$ cat src/rtl/cd_xbar_pkg.sv
// Shared crossbar constants and helpers for the LLC request arbiter and its
// round-robin sub-arbiters.
package cd_xbar_pkg;

    localparam int XBAR_N_IN   = 8;   // requesting input ports
    localparam int XBAR_N_OUT  = 4;   // LLC output ports
    localparam int LLC_ID_W    = 2;   // width of a target LLC id
    localparam int XBAR_STAT_W = 16;  // width of one grant counter
    localparam int ARB_W       = 8;   // request lanes of one sub-arbiter
    localparam int SEL_W       = 3;   // width of a winner index

    // Advance an arbitration index by one, wrapping at n-1 back to 0.
    function automatic logic [SEL_W-1:0] wrap_inc(input logic [SEL_W-1:0] idx,
                                                  input int               n);
        return (int'(idx) == n - 1) ? '0 : idx + 1'b1;
    endfunction

endpackage

$ cat src/rtl/cd_rr_arb8.sv
// Eight-lane round-robin arbiter. The pointer names the lane with highest
// priority; it moves past the winner only on a cycle where the grant fires.
module cd_rr_arb8
    import cd_xbar_pkg::*;
#(
    parameter int N_REQ = ARB_W   // active lanes, 1..8; lanes above are ignored
) (
    input  logic             clk,
    input  logic             reset,
    input  logic [ARB_W-1:0] req,
    input  logic             advance,
    output logic [ARB_W-1:0] grant,
    output logic [SEL_W-1:0] grant_idx,
    output logic             any_req
);

    logic [SEL_W-1:0] ptr;
    logic [SEL_W-1:0] pos;
    logic             found;

    // Scan lanes starting at the pointer and pick the first one requesting.
    always_comb begin
        // NOTE: every output of this block gets a default first so no path leaves it unassigned (which would infer a latch).
        grant     = '0;
        grant_idx = '0;
        found     = 1'b0;
        pos       = '0;
        for (int k = 0; k < ARB_W; k++) begin
            if (k < N_REQ) begin
                pos = SEL_W'((int'(ptr) + k) % N_REQ);
                if (!found && req[pos]) begin
                    found     = 1'b1;
                    grant_idx = pos;
                end
            end
        end
        if (found) begin
            grant[grant_idx] = 1'b1;
        end
        any_req = found;
    end

    // Move the pointer one past the winner when the grant is consumed.
    always_ff @(posedge clk) begin
        // NOTE: state registers use non-blocking assignments so every flop samples pre-edge values.
        if (!reset) begin
            ptr <= '0;
        end else if (advance) begin
            ptr <= wrap_inc(grant_idx, N_REQ);
        end
    end

endmodule

$ cat src/rtl/cd_llc_req_arbiter.sv
// Routes N_IN request ports onto N_OUT LLC ports. Each LLC has its own
// round-robin arbiter; a grant fires in the same cycle the LLC is ready and
// enabled. Optional per-LLC grant counters are built only when the macro
// CD_LLC_ARB_STATS_EN is defined; otherwise stat_cnt reads as zero.
module cd_llc_req_arbiter
    import cd_xbar_pkg::*;
#(
    parameter int N_IN   = XBAR_N_IN,
    parameter int N_OUT  = XBAR_N_OUT,
    parameter int STAT_W = XBAR_STAT_W
) (
    input  logic                      clk,
    input  logic                      reset,
    input  logic [N_IN-1:0]           in_si,
    input  logic [N_IN*LLC_ID_W-1:0]  in_dst,
    input  logic [N_OUT-1:0]          llc_ro,
    input  logic                      cfg_we,
    input  logic [N_OUT-1:0]          cfg_wdata,
    input  logic                      stat_clr,
    output logic [N_IN-1:0]           in_ri,
    output logic [N_OUT-1:0]          llc_so,
    output logic [N_OUT*SEL_W-1:0]    llc_sel,
    output logic [N_OUT-1:0]          llc_en,
    output logic [N_OUT*STAT_W-1:0]   stat_cnt
);

    logic [N_OUT-1:0][ARB_W-1:0] req_by_llc;
    logic [N_OUT-1:0][ARB_W-1:0] grant;
    logic [N_OUT-1:0][SEL_W-1:0] grant_idx;
    logic [N_OUT-1:0]            any_req;
    logic [N_OUT-1:0]            fire;

    // Decode each input's target id into a request on exactly one LLC.
    always_comb begin
        req_by_llc = '0;
        for (int j = 0; j < N_OUT; j++) begin
            for (int i = 0; i < N_IN; i++) begin
                if (in_si[i] && (in_dst[i*LLC_ID_W +: LLC_ID_W] == LLC_ID_W'(j))) begin
                    req_by_llc[j][i] = 1'b1;
                end
            end
        end
    end

    for (genvar j = 0; j < N_OUT; j++) begin : g_arb
        cd_rr_arb8 #(
            .N_REQ (N_IN)
        ) u_arb (
            .clk       (clk),
            .reset     (reset),
            .req       (req_by_llc[j]),
            .advance   (fire[j]),
            .grant     (grant[j]),
            .grant_idx (grant_idx[j]),
            .any_req   (any_req[j])
        );
    end

    // A grant fires only when the LLC is ready, enabled and not in reset.
    assign fire   = any_req & llc_ro & llc_en & {N_OUT{reset}};
    assign llc_so = fire;

    // Accept each winning input and publish winner indices for fired LLCs.
    always_comb begin
        in_ri   = '0;
        llc_sel = '0;
        for (int j = 0; j < N_OUT; j++) begin
            if (fire[j]) begin
                in_ri                   = in_ri | grant[j][N_IN-1:0];
                llc_sel[j*SEL_W +: SEL_W] = grant_idx[j];
            end
        end
    end

    // Enable mask: all LLCs on out of reset, rewritten by the config strobe.
    always_ff @(posedge clk) begin
        if (!reset) begin
            llc_en <= '1;
        end else if (cfg_we) begin
            llc_en <= cfg_wdata;
        end
    end

`ifdef CD_LLC_ARB_STATS_EN
    logic [N_OUT-1:0][STAT_W-1:0] cnt_q;

    // Saturating per-LLC grant counters; a clear wins over a same-cycle fire.
    always_ff @(posedge clk) begin
        if (!reset) begin
            cnt_q <= '0;
        end else begin
            for (int j = 0; j < N_OUT; j++) begin
                if (stat_clr) begin
                    cnt_q[j] <= '0;
                end else if (fire[j] && (cnt_q[j] != '1)) begin
                    cnt_q[j] <= cnt_q[j] + 1'b1;
                end
            end
        end
    end

    assign stat_cnt = cnt_q;
`else
    logic unused_stat_clr;
    assign unused_stat_clr = stat_clr;
    assign stat_cnt        = '0;
`endif

endmodule
$ cat config.mk
export PLATFORM = ihp-sg13g2
export DESIGN_NAME = cd_llc_req_arbiter
export DESIGN_NICKNAME = d
export VERILOG_FILES = /design/src/rtl/cd_xbar_pkg.sv /design/src/rtl/cd_rr_arb8.sv /design/src/rtl/cd_llc_req_arbiter.sv
export SDC_FILE = /design/constraint.sdc
export NUM_CORES = 1
export LEC_CHECK = 0
export ABC_AREA = 1
export BUFFER_PORTS_ARGS = -buffer_cell sg13g2_buf_4
export CELL_PAD_IN_SITES_DETAIL_PLACEMENT = 1
export CELL_PAD_IN_SITES_GLOBAL_PLACEMENT = 1
export CORE_ASPECT_RATIO = 1.4
export CORE_MARGIN = 22
export CORE_UTILIZATION = 40
export DETAILED_ROUTE_END_ITERATION = 10
export PLACE_DENSITY_LB_ADDON = 0.1
export RECOVER_POWER = 50
export SLEW_MARGIN = 20
export SYNTH_ARGS = -nofsm -noshare
export SYNTH_HDL_FRONTEND = slang
export SYNTH_HIERARCHICAL = 1
export SYNTH_SLANG_ARGS = --single-unit
$ cat constraint.sdc
create_clock -name clk -period 2.15 [get_ports clk]
set_clock_uncertainty 0.05 [all_clocks]
set_input_delay 0.215 -clock clk [delete_from_list [all_inputs] [get_ports clk]]
set_output_delay 0.215 -clock clk [all_outputs]
set_load 0.005 [all_outputs]
==> results of run 1 <==
[sequential cells by signal, indices dropped and copies added (netlist names)]
register / flops
g_arb.u_arb/ptr: 12
llc_en: 4
[stage by stage]
step	util, %	std cells
3_5_place_dp	54.18	1270
6_report	63.38	1364
2_1_floorplan	-	1010
3_3_place_gp	54.18	1270
4_1_cts	59.11	1321
5_1_grt	63.38	1364
[layout make-up]
type	count	area, µm²	share of cell area, %
timing repair buffer	423	4095	31.16
multi-input combinational	667	6535	49.72
clock buffer	5	117.9	0.8973
sequential	16	798.3	6.074
inverter	173	1016	7.731
tie	80	580.6	4.417
[Yosys cell counts]
library cell  count  area share, %
buf_1            64            5.5
tielo             1          0.087
nor3_1           65            7.0
buf_8             1           0.28
nor2_2           13            1.7
nand3b_1          8            1.2
buf_4             4           0.69
nand2b_1         15            1.6
a21oi_1          27            2.9
nand2_1         221             19
o21ai_1          25            2.7
nand2b_2          1           0.17
nand3_1          92             10
nand4_1           5           0.65
xor2_1            2           0.35
inv_2             8           0.69
buf_2             1           0.11
nor2b_1           8           0.87
nand2_2          27            3.5
dfrbpq_1         16            9.4
inv_1           165             11
xnor2_1          17            2.9
tiehi             5           0.43
nor2_1          104            9.0
nor2b_2          24            3.6
and3_1            3           0.46
nor3_2           10            2.0
buf_16            4            2.2
[metal layers]
layer | vias up | routed length, µm | GRT usage [%]
Metal1 | 3618 | - | -
Metal2 | 3631 | 20000 | 30.57
Metal3 | 434 | 12170 | 12.68
Metal4 | 0 | 3818 | 0.3104
Metal5 | - | 0 | 0
[cell families after synthesis]
kind of cell,synth area share [%]
flops,9.363
other cells,0.5202
buf+inv,20.22
xor+xnor,3.294
simple gates,60.97
compound gates,5.635
[power breakdown]
| group | switching (mW) | internal, mW |
|---|---|---|
| clock network | 0.106 | 0.171 |
| logic | 3.35 | 2.61 |
| registers | 0.0611 | 0.471 |
[repair_timing]
item	4_1_cts	5_1_grt
endpoints found under the setup margin	26	33
gates resized for setup	125	114
hold buffers	0	0
pin swaps	59	66
setup buffers	50	50
[worst max-delay path, stage by stage (launching register included)]
cell and delay (ns):
dfrbpq_2 0.23, buf_1 0.09, xnor2_1 0.11, buf_2 0.15, nand2_1 0.10, nand3_1 0.08, nand2_2 0.08, nor2_2 0.07
nand3_1 0.13, nor2_1 0.09, nand3_1 0.12, a21oi_1 0.14, nor2_2 0.08, nand2_2 0.06, buf_2 0.10, nand2_2 0.07
nor2_1 0.08, inv_1 0.04, nor3_1 0.14, nor2_1 0.07, nand2_1 0.05, buf_4 0.09
[worst max-delay path by stage]
| stage | startpoint | endpoint | slack, ns | depth (start not counted) |
|---|---|---|---|---|
| CTS | g_arb[2].u_arb/ptr[0] | in_ri[3] | -0.21 | 21 |
| detailed placement | in_dst[1] | in_ri[0] | -0.26 | 23 |
| global route | g_arb[1].u_arb/ptr[0] | in_ri[4] | -0.61 | 20 |
| finish | g_arb[0].u_arb/ptr[0] | in_ri[6] | -0.44 | 21 |
| global placement | in_si[2] | in_ri[2] | -0.20 | 24 |
| floorplan | g_arb[0].u_arb/ptr[1] | in_ri[1] | 0.25 | 17 |
==> flow_metrics.tcl, run 1 <==
set metrics [dict create \
    grt_overflow 0 \
    numCtsBuffers 5 \
    cp.arrival_ns 2.33 \
    timing.rr.end "g_arb[3].u_arb/ptr[2]" \
    rsz0062_at_grt "yes" \
    fmax_mhz 385.6 \
    first_pass_iters 5 \
    critPathLaunchType "flop" \
    ant_nets 0 \
    finalHoldViolCount 0 \
    nNetsFinal 1402 \
    cts_tree "built" \
    via_count 7683 \
    worstHoldEndpoint "llc_en[3]" \
    place_ws_ns -0.2552 \
    max_slew_margin_pct 89.48 \
    setup_ws_ns -0.4435 \
    wl_mm 35.99 \
    area.growth.synth_to_final_pct 57.00 \
    clk_latency_ns 0.14 \
    grt_pass1_wl_mm 42.87 \
    finalSetupTns_ns -4.629 \
    drtIter0Drc 492 \
    fin_hold_ws_ns 0.2336 \
    antenna_cells 0 \
    hpwlAfterDp_mm 22.88 \
    synth.ff_latch_count 16 \
    htree_num_levels 2 \
    cp-end-kind "output port" \
    chipWidth_um 166.3 \
    crit_type "flop to output port" \
    cp_max_fo 6 \
    status "finished, violations left" \
    p_total_mw 6.773 \
    die_area_um2 35780 \
    io_pins 128 \
    yosys_warnings 7 \
    ys_seq_area_share_pct 9.363 \
    clock_sinks 16 \
    netlist_area_um2 8372 \
    grt_start_max_net_pins 9 \
    coreArea_um2 20740 \
    drv_fanout 0 \
    start_util_pct 40.37 \
    power_leakage_nw 360.2 \
    drcViolationCount 0 \
    worstHoldPathType "input pin to flop" \
    violations "setup timing" \
    fin_crit_ns 2.594 \
    r2r_cells 18 \
    cts-root-buf "buf_8" \
    grt_util_all_layers_pct 10.26 \
    worstMarginPinSlew_ns 0.2638 \
    wl_per_cell_um 26.38 \
    num_rows 45 \
    layout_commonest_cell "buf_1" \
    antenna_found_initial 0 \
    die_y_um 215.2 \
    final_cell_mix "buf_1, nand2_1, inv_1" \
    taps 0 \
    cts_buffer_depth 2 \
    finalMaxSlewViolations 0 \
    clkTransAtPathRegs_ns 0.03 \
    post-route-cell-area_um2 13140 \
    layout-drive-gt1-share_pct 29.03 \
    hold_start "cfg_wdata[3]" \
    r2r_start "g_arb[3].u_arb/ptr[0]" \
    gp_congestion 0.5518 \
    rrSetupSlack_ns -0.01 \
    nFillCells 1836 \
    maxCapViolCount 0 \
    port-buffer-count 62 \
    avgSynthCellArea_um2 8.944 \
    grt_pass1_vias 6583 \
    p_per_area_nw_per_um2 515.3 \
    syn_inst 936 \
    period_share_pct 120.6 \
    holdPathStages 3 \
    setup_viol 24 \
    via_per_inst 5.633 \
    critical_path_required_ns 1.88 \
    synth.distinct_cells 28 \
    post_dp_cell_area_um2 11240 \
    ir_drop_mv 14.20 \
]
Note: power is estimated with default switching activity, not from simulation.
==> inputs of run 2 (changes only) <==
--- a/config.mk
+++ b/config.mk
@@ -11,12 +11,11 @@
 export CELL_PAD_IN_SITES_GLOBAL_PLACEMENT = 1
 export CORE_ASPECT_RATIO = 1.4
 export CORE_MARGIN = 22
-export CORE_UTILIZATION = 40
+export CORE_UTILIZATION = 39
 export DETAILED_ROUTE_END_ITERATION = 10
 export PLACE_DENSITY_LB_ADDON = 0.1
 export RECOVER_POWER = 50
 export SLEW_MARGIN = 20
 export SYNTH_ARGS = -nofsm -noshare
 export SYNTH_HDL_FRONTEND = slang
-export SYNTH_HIERARCHICAL = 1
 export SYNTH_SLANG_ARGS = --single-unit
==> run 2 against run 1 <==
Effect of this change: the flow still finishes with violations (setup timing); via count fell by 9.1%; register-to-register slack got worse by 0.15 ns; flip-flop and latch count is the same; area after synthesis decreased by 12%; hold slack lost 0.022 ns; die area is 7.4% lower; wire length is 12% lower; power down 14%; critical path type unchanged; largest power group unchanged.
==> flow_metrics.tcl, run 2 <==
set metrics [dict create \
    status "finished, violations left" \
    violations "setup timing" \
    fin_hold_ws_ns 0.2119 \
    power_leakage_nw 346.8 \
    via_per_inst 5.868 \
    synth_comb_area_leader "simple AND/OR/NAND/NOR gates" \
    antenna_found_initial 0 \
    hpwlAfterDp_mm 21.95 \
    via_count 6983 \
    cp_max_fo 6 \
    taps 0 \
    cts_buffer_depth 2 \
    grt_pass1_wl_mm 42.08 \
    syn_inst 842 \
    coreArea_um2 18440 \
    worstMarginPinSlew_ns 0.2260 \
    max_slew_margin_pct 90.99 \
    critPathSlowestCell "dfrbpq_2" \
    stdcell_count 1190 \
    cp-end-kind "output port" \
    maxCapViolCount 0 \
    p_per_area_nw_per_um2 514.3 \
    critical-path-top-delay-family "simple AND/OR/NAND/NOR gates" \
    wl_per_cell_um 26.64 \
    place_ws_ns -0.2102 \
    ys_seq_area_share_pct 10.62 \
    avgSynthCellArea_um2 8.768 \
    synth.distinct_cells 31 \
    largest_reg_flops 12 \
    synthTopCellsByCount "nand2_1, nor2_1, nand3_1" \
    cts_hold_buf 0 \
    drtIter0Drc 585 \
    grt_overflow 0 \
    synth.mux.area_fraction_pct 0 \
    synth_most_common_cell "nand2_1" \
    htree_num_levels 2 \
    grt_use_metal3_pct 13.26 \
    setup_ws_ns -0.3717 \
    grt_util_all_layers_pct 11.00 \
    crit_chain "xor2_1 -> buf_8 -> nand3_1 -> buf_1 -> buf_1 -> and3_1 -> nor2_1 -> inv_1 -> nor3_2 -> nand3_1 -> buf_4 -> nand2_2 -> nor2b_2 -> nor2b_2 -> nand3_1 -> nor2_1 -> nor2_1 -> nand2_1 -> buf_4" \
    slowest_delay_ns 0.21 \
    dr_wl_metal4_mm 3.038 \
    synth.ff_latch_count 16 \
    io_pins 128 \
    post_dp_cell_area_um2 9618 \
    clock_sinks 16 \
    numCtsBuffers 5 \
    nNetsFinal 1228 \
    cts-root-buf "buf_8" \
    antenna_cells 0 \
    grt_start_max_net_pins 9 \
    synth_top_area_cell "nand2_1" \
    gp_congestion 0.6031 \
    final_cell_mix "buf_1, nand2_1, nand3_1" \
    chipWidth_um 160.3 \
    reg_top3 "g_arb.u_arb.ptr: 12 flops, llc_en: 4 flops" \
    drv_fanout 0 \
    netlist_area_um2 7383 \
    grt_pass1_vias 6250 \
    layout_commonest_cell "buf_1" \
    post-place-cells 1096 \
    yosys_warnings 1 \
    die_area_um2 33150 \
    drcViolationCount 0 \
    crit_type "flop to output port" \
    grt_use_metal4_pct 0.5859 \
    largest-register "g_arb.u_arb.ptr" \
    cp_num_buf_inv 6 \
    synth_top_area_share_pct 23.89 \
    wl_mm 31.70 \
    synth.area.top_cells "nand2_1, nand3_1, nor2_1" \
    critical_path_required_ns 1.88 \
    setup_viol 22 \
    clk_latency_ns 0.14 \
    metal2Wirelength_mm 17.83 \
    fin_crit_ns 2.522 \
    first_pass_iters 5 \
    cp.arrival_ns 2.26 \
    grtUsagemetal2_pct 32.85 \
    critPathLaunchType "flop" \
    ant_nets 0 \
    finalMaxSlewViolations 0 \
    finalHoldViolCount 0 \
    post-route-cell-area_um2 11380 \
    yosys.area_share.simple_pct 61.37 \
    port-buffer-count 62 \
    p_total_mw 5.854 \
    synth-xor-area-share_pct 2.359 \
    clkTransAtPathRegs_ns 0.03 \
    num_rows 42 \
    worstHoldPathType "input pin to flop" \
    fmax_mhz 396.6 \
    cts_tree "built" \
    synth-compound-area-share_pct 8.158 \
    start_util_pct 40.03 \
    wl_metal3_mm 10.84 \
    grt_busiest_layer "Metal2" \
    area.growth.synth_to_final_pct 54.17 \
    synth_top_flop_cell "dfrbpq_1" \
    rsz0062_at_grt "yes" \
    period_share_pct 117.3 \
    die_y_um 206.8 \
    layout-drive-gt1-share_pct 24.12 \
    ir_drop_mv 9.237 \
]
run 2: per-stage QoR:
step / setup TNS (ns) / util, %
2_1_floorplan: 0 / -
3_3_place_gp: -0.4439 / 52.15
3_5_place_dp: -2.037 / 52.15
4_1_cts: -1.586 / 57.65
5_1_grt: -7.921 / 61.72
6_report: -4.767 / 61.72
run 2: final cells by class:
type / count / area (µm²)
fill: 1600 / 7060
multi-input combinational: 640 / 5859
timing repair buffer: 353 / 3455
sequential: 16 / 796.5
tie: 80 / 580.6
inverter: 96 / 573.4
clock buffer: 5 / 117.9
run 2: layer usage:
layer | part of all wire [%] | vias to the layer above
Metal1 | - | 3226
Metal2 | 56 | 3327
Metal3 | 34 | 428
Metal4 | 9.6 | 2
Metal5 | 0 | -
run 2: kinds of logic after synthesis:
| logic type | count (synthesis) |
|---|---|
| other | 2 |
| buffers and inverters | 184 |
| flip-flops | 16 |
| AO/OA/AOI/OAI | 64 |
| XOR/XNOR | 12 |
| AND/OR/NAND/NOR | 564 |
run 2: where the power goes:
group	switching (mW)	internal [mW]
clock network	0.105	0.171
registers	0.0523	0.476
logic	2.93	2.11
total	3.09	2.76
run 2: worst paths after layout:
| path | to | slack (ns) | cells past startpoint | start |
|---|---|---|---|---|
| min | llc_en[1] | 0.21 | 2 | cfg_we |
| max reg2reg | g_arb[2].u_arb.ptr[2] | -0.16 | 20 | g_arb[2].u_arb.ptr[0] |
| max | in_ri[3] | -0.37 | 19 | g_arb[2].u_arb.ptr[0] |
| min reg2reg | llc_en[3] | 0.27 | 2 | llc_en[3] |
run 2: repair_timing:
| item | 4_1_cts | 5_1_grt |
|---|---|---|
| pin swaps | 52 | 81 |
| setup buffers | 63 | 46 |
| setup endpoints to repair | 28 | 32 |
| resized for setup | 103 | 121 |
run 2: worst register-to-register path, delay by kind of cell, from the launching register on:
family | cells | stage delay (ns)
xor+xnor | 1 | 0.15
buf+inv | 7 | 0.69
flops | 1 | 0.21
simple gates | 12 | 1.08
==> inputs of run 3 (changes only) <==
--- a/config.mk
+++ b/config.mk
@@ -10,7 +10,6 @@
 export CELL_PAD_IN_SITES_DETAIL_PLACEMENT = 1
 export CELL_PAD_IN_SITES_GLOBAL_PLACEMENT = 1
 export CORE_ASPECT_RATIO = 1.4
-export CORE_MARGIN = 22
 export CORE_UTILIZATION = 39
 export DETAILED_ROUTE_END_ITERATION = 10
 export PLACE_DENSITY_LB_ADDON = 0.1
==> constraint.sdc (replaced) <==
create_clock -name clk -period 2.5 [get_ports clk]
set_clock_uncertainty 0.05 [all_clocks]
set_input_delay 0.25 -clock clk [delete_from_list [all_inputs] [get_ports clk]]
set_output_delay 0.25 -clock clk [all_outputs]
set_load 0.005 [all_outputs]
==> run 3 against run 2 <==
Effect of this change: setup slack improved by 0.41 ns; critical endpoint unchanged; power decreased by 35%; count of clock-buffer cells in the layout unchanged; the run now ends clean; largest power group unchanged.
==> flow_metrics.tcl, run 3 (synthesized netlist as in run 2, its figures left out) <==
set metrics [dict create \
    status "finished, final reports clean" \
    post_dp_cell_area_um2 8413 \
    clk_latency_ns 0.14 \
    critical_path_required_ns 2.20 \
    die_area_um2 29920 \
    grt_overflow 0 \
    worstHoldEndpoint "llc_en[0]" \
    clkTransAtPathRegs_ns 0.03 \
    worstHoldPathType "input pin to flop" \
    die_y_um 197.8 \
    maxCapViolCount 0 \
    grtUsagemetal2_pct 28.50 \
    nNetsFinal 1021 \
    cp-end-kind "output port" \
    area.growth.synth_to_final_pct 26.05 \
    p_per_area_nw_per_um2 406.5 \
    crit_type "flop to output port" \
    power_leakage_nw 490.0 \
    fmax_mhz 406.5 \
    grt_pass1_wl_mm 33.85 \
    r2r_start "g_arb[2].u_arb.ptr[0]" \
    cts_hold_buf 0 \
    period_share_pct 98.39 \
    grt_use_metal3_pct 12.08 \
    max_slew_margin_pct 90.95 \
    final_cell_mix "nand2_1, nand3_1, nor2_1" \
    grt_busiest_layer "Metal2" \
    largest-register "g_arb.u_arb.ptr" \
    r2r_cells 18 \
    finalSetupTns_ns 0 \
    fin_crit_ns 2.460 \
    via_count 5473 \
    chipWidth_um 151.3 \
    antenna_found_initial 0 \
    largest_reg_flops 12 \
    cp_max_fo 5 \
    setup_viol 0 \
    via_per_inst 5.568 \
    htree_num_levels 2 \
    worstMarginPinSlew_ns 0.2269 \
    numCtsBuffers 5 \
    clock_sinks 16 \
    wl_per_cell_um 23.53 \
    grt_pass1_vias 5242 \
    finalHoldViolCount 0 \
    drcViolationCount 0 \
    drv_fanout 0 \
    cp.arrival_ns 2.16 \
    timing.rr.end "g_arb[2].u_arb.ptr[1]" \
    grt_util_all_layers_pct 9.663 \
    coreArea_um2 18370 \
    cts_tree "built" \
    drtIter0Drc 324 \
    reg_top3 "g_arb.u_arb.ptr: 12 flops, llc_en: 4 flops" \
    layout-drive-gt1-share_pct 19.33 \
    ir_drop_mv 7.759 \
    layout_commonest_cell "nand2_1" \
    start_util_pct 40.20 \
    gp_congestion 0.6421 \
    ant_nets 0 \
    holdPathStages 2 \
    critPathLaunchType "flop" \
    antenna_cells 0 \
    io_pins 128 \
    hpwlAfterDp_mm 19.44 \
    num_rows 42 \
    rsz0062_at_grt "yes" \
    grt_use_metal4_pct 0.3386 \
    finalMaxSlewViolations 0 \
    rrSetupSlack_ns 0.35 \
    hold_start "cfg_we" \
    taps 0 \
    first_pass_iters 4 \
    post-route-cell-area_um2 9306 \
    cts-root-buf "buf_8" \
    port-buffer-count 62 \
    wl_mm 23.13 \
    cts_buffer_depth 2 \
    grt_start_max_net_pins 9 \
    p_total_mw 3.783 \
]
==> run 3: changes by cell type in the layout (fill, tap and decap cells not counted), sizes merged <==
| cell | previous run | this run |
|---|---|---|
| buf | 354 | 147 |
==> run 3: per-stage QoR <==
stage | worst slack (ns) | utilization, % | instances | hold WS [ns]
after global routing | -0.1624 | 50.67 | 983 | 0.2499
after floorplan | 0.4872 | - | 920 | 0.2354
after CTS | 0.006178 | 47.15 | 951 | 0.2396
after global placement | 0.1659 | 45.81 | 936 | 0.2448
after detailed placement | 0.09087 | 45.81 | 936 | 0.2527
final | 0.04017 | 50.67 | 983 | 0.2427
==> run 3: how the worst max path moves through the flow <==
stage	startpoint	endpoint	slack, ns
after floorplan	g_arb[2].u_arb.ptr[1]	in_ri[3]	0.49
after global placement	g_arb[3].u_arb.ptr[0]	in_ri[3]	0.17
after detailed placement	g_arb[0].u_arb.ptr[0]	in_ri[4]	0.09
after CTS	g_arb[2].u_arb.ptr[0]	in_ri[5]	0.006
after global routing	g_arb[2].u_arb.ptr[0]	in_ri[6]	-0.16
final	g_arb[2].u_arb.ptr[0]	in_ri[3]	0.04
==> run 3: per-layer routing <==
metal	wire length, µm	vias to the layer above
Metal5	0	-
Metal4	1170	0
Metal3	8062	152
Metal2	13900	2515
Metal1	-	2806
==> run 3: what timing repair did <==
item,4_1_cts,5_1_grt
setup endpoints to repair,8,14
setup buffers,10,32
gates resized for setup,10,97
pin swaps,5,39
==> run 3: area by class of cell <==
cell class	count	area, µm²
clock buffers	5	117.9
fillers	1584	9059
inverters	96	540.7
multi-input cells	640	5634
flip-flops and latches	16	794.7
tie cells	80	580.6
repair buffers	146	1638
==> run 3: critical path: stages (launching register included) <==
cell,delay [ns]
dfrbpq_2,0.22
xor2_1,0.18
buf_2,0.13
nand3_1,0.11
nand3_1,0.11
nand2_2,0.06
nor2_2,0.06
nand3_1,0.08
buf_4,0.10
nor3_2,0.10
nand3_1,0.19
nand2_2,0.07
nor2b_2,0.04
nor2b_2,0.11
nand3_1,0.16
nor2_1,0.09
nor2_1,0.04
nand2_1,0.05
buf_4,0.09
==> run 3: where the power goes <==
group	switching (mW)	internal [mW]
registers	0.0423	0.409
logic	1.90	1.21
clock network	0.0789	0.147
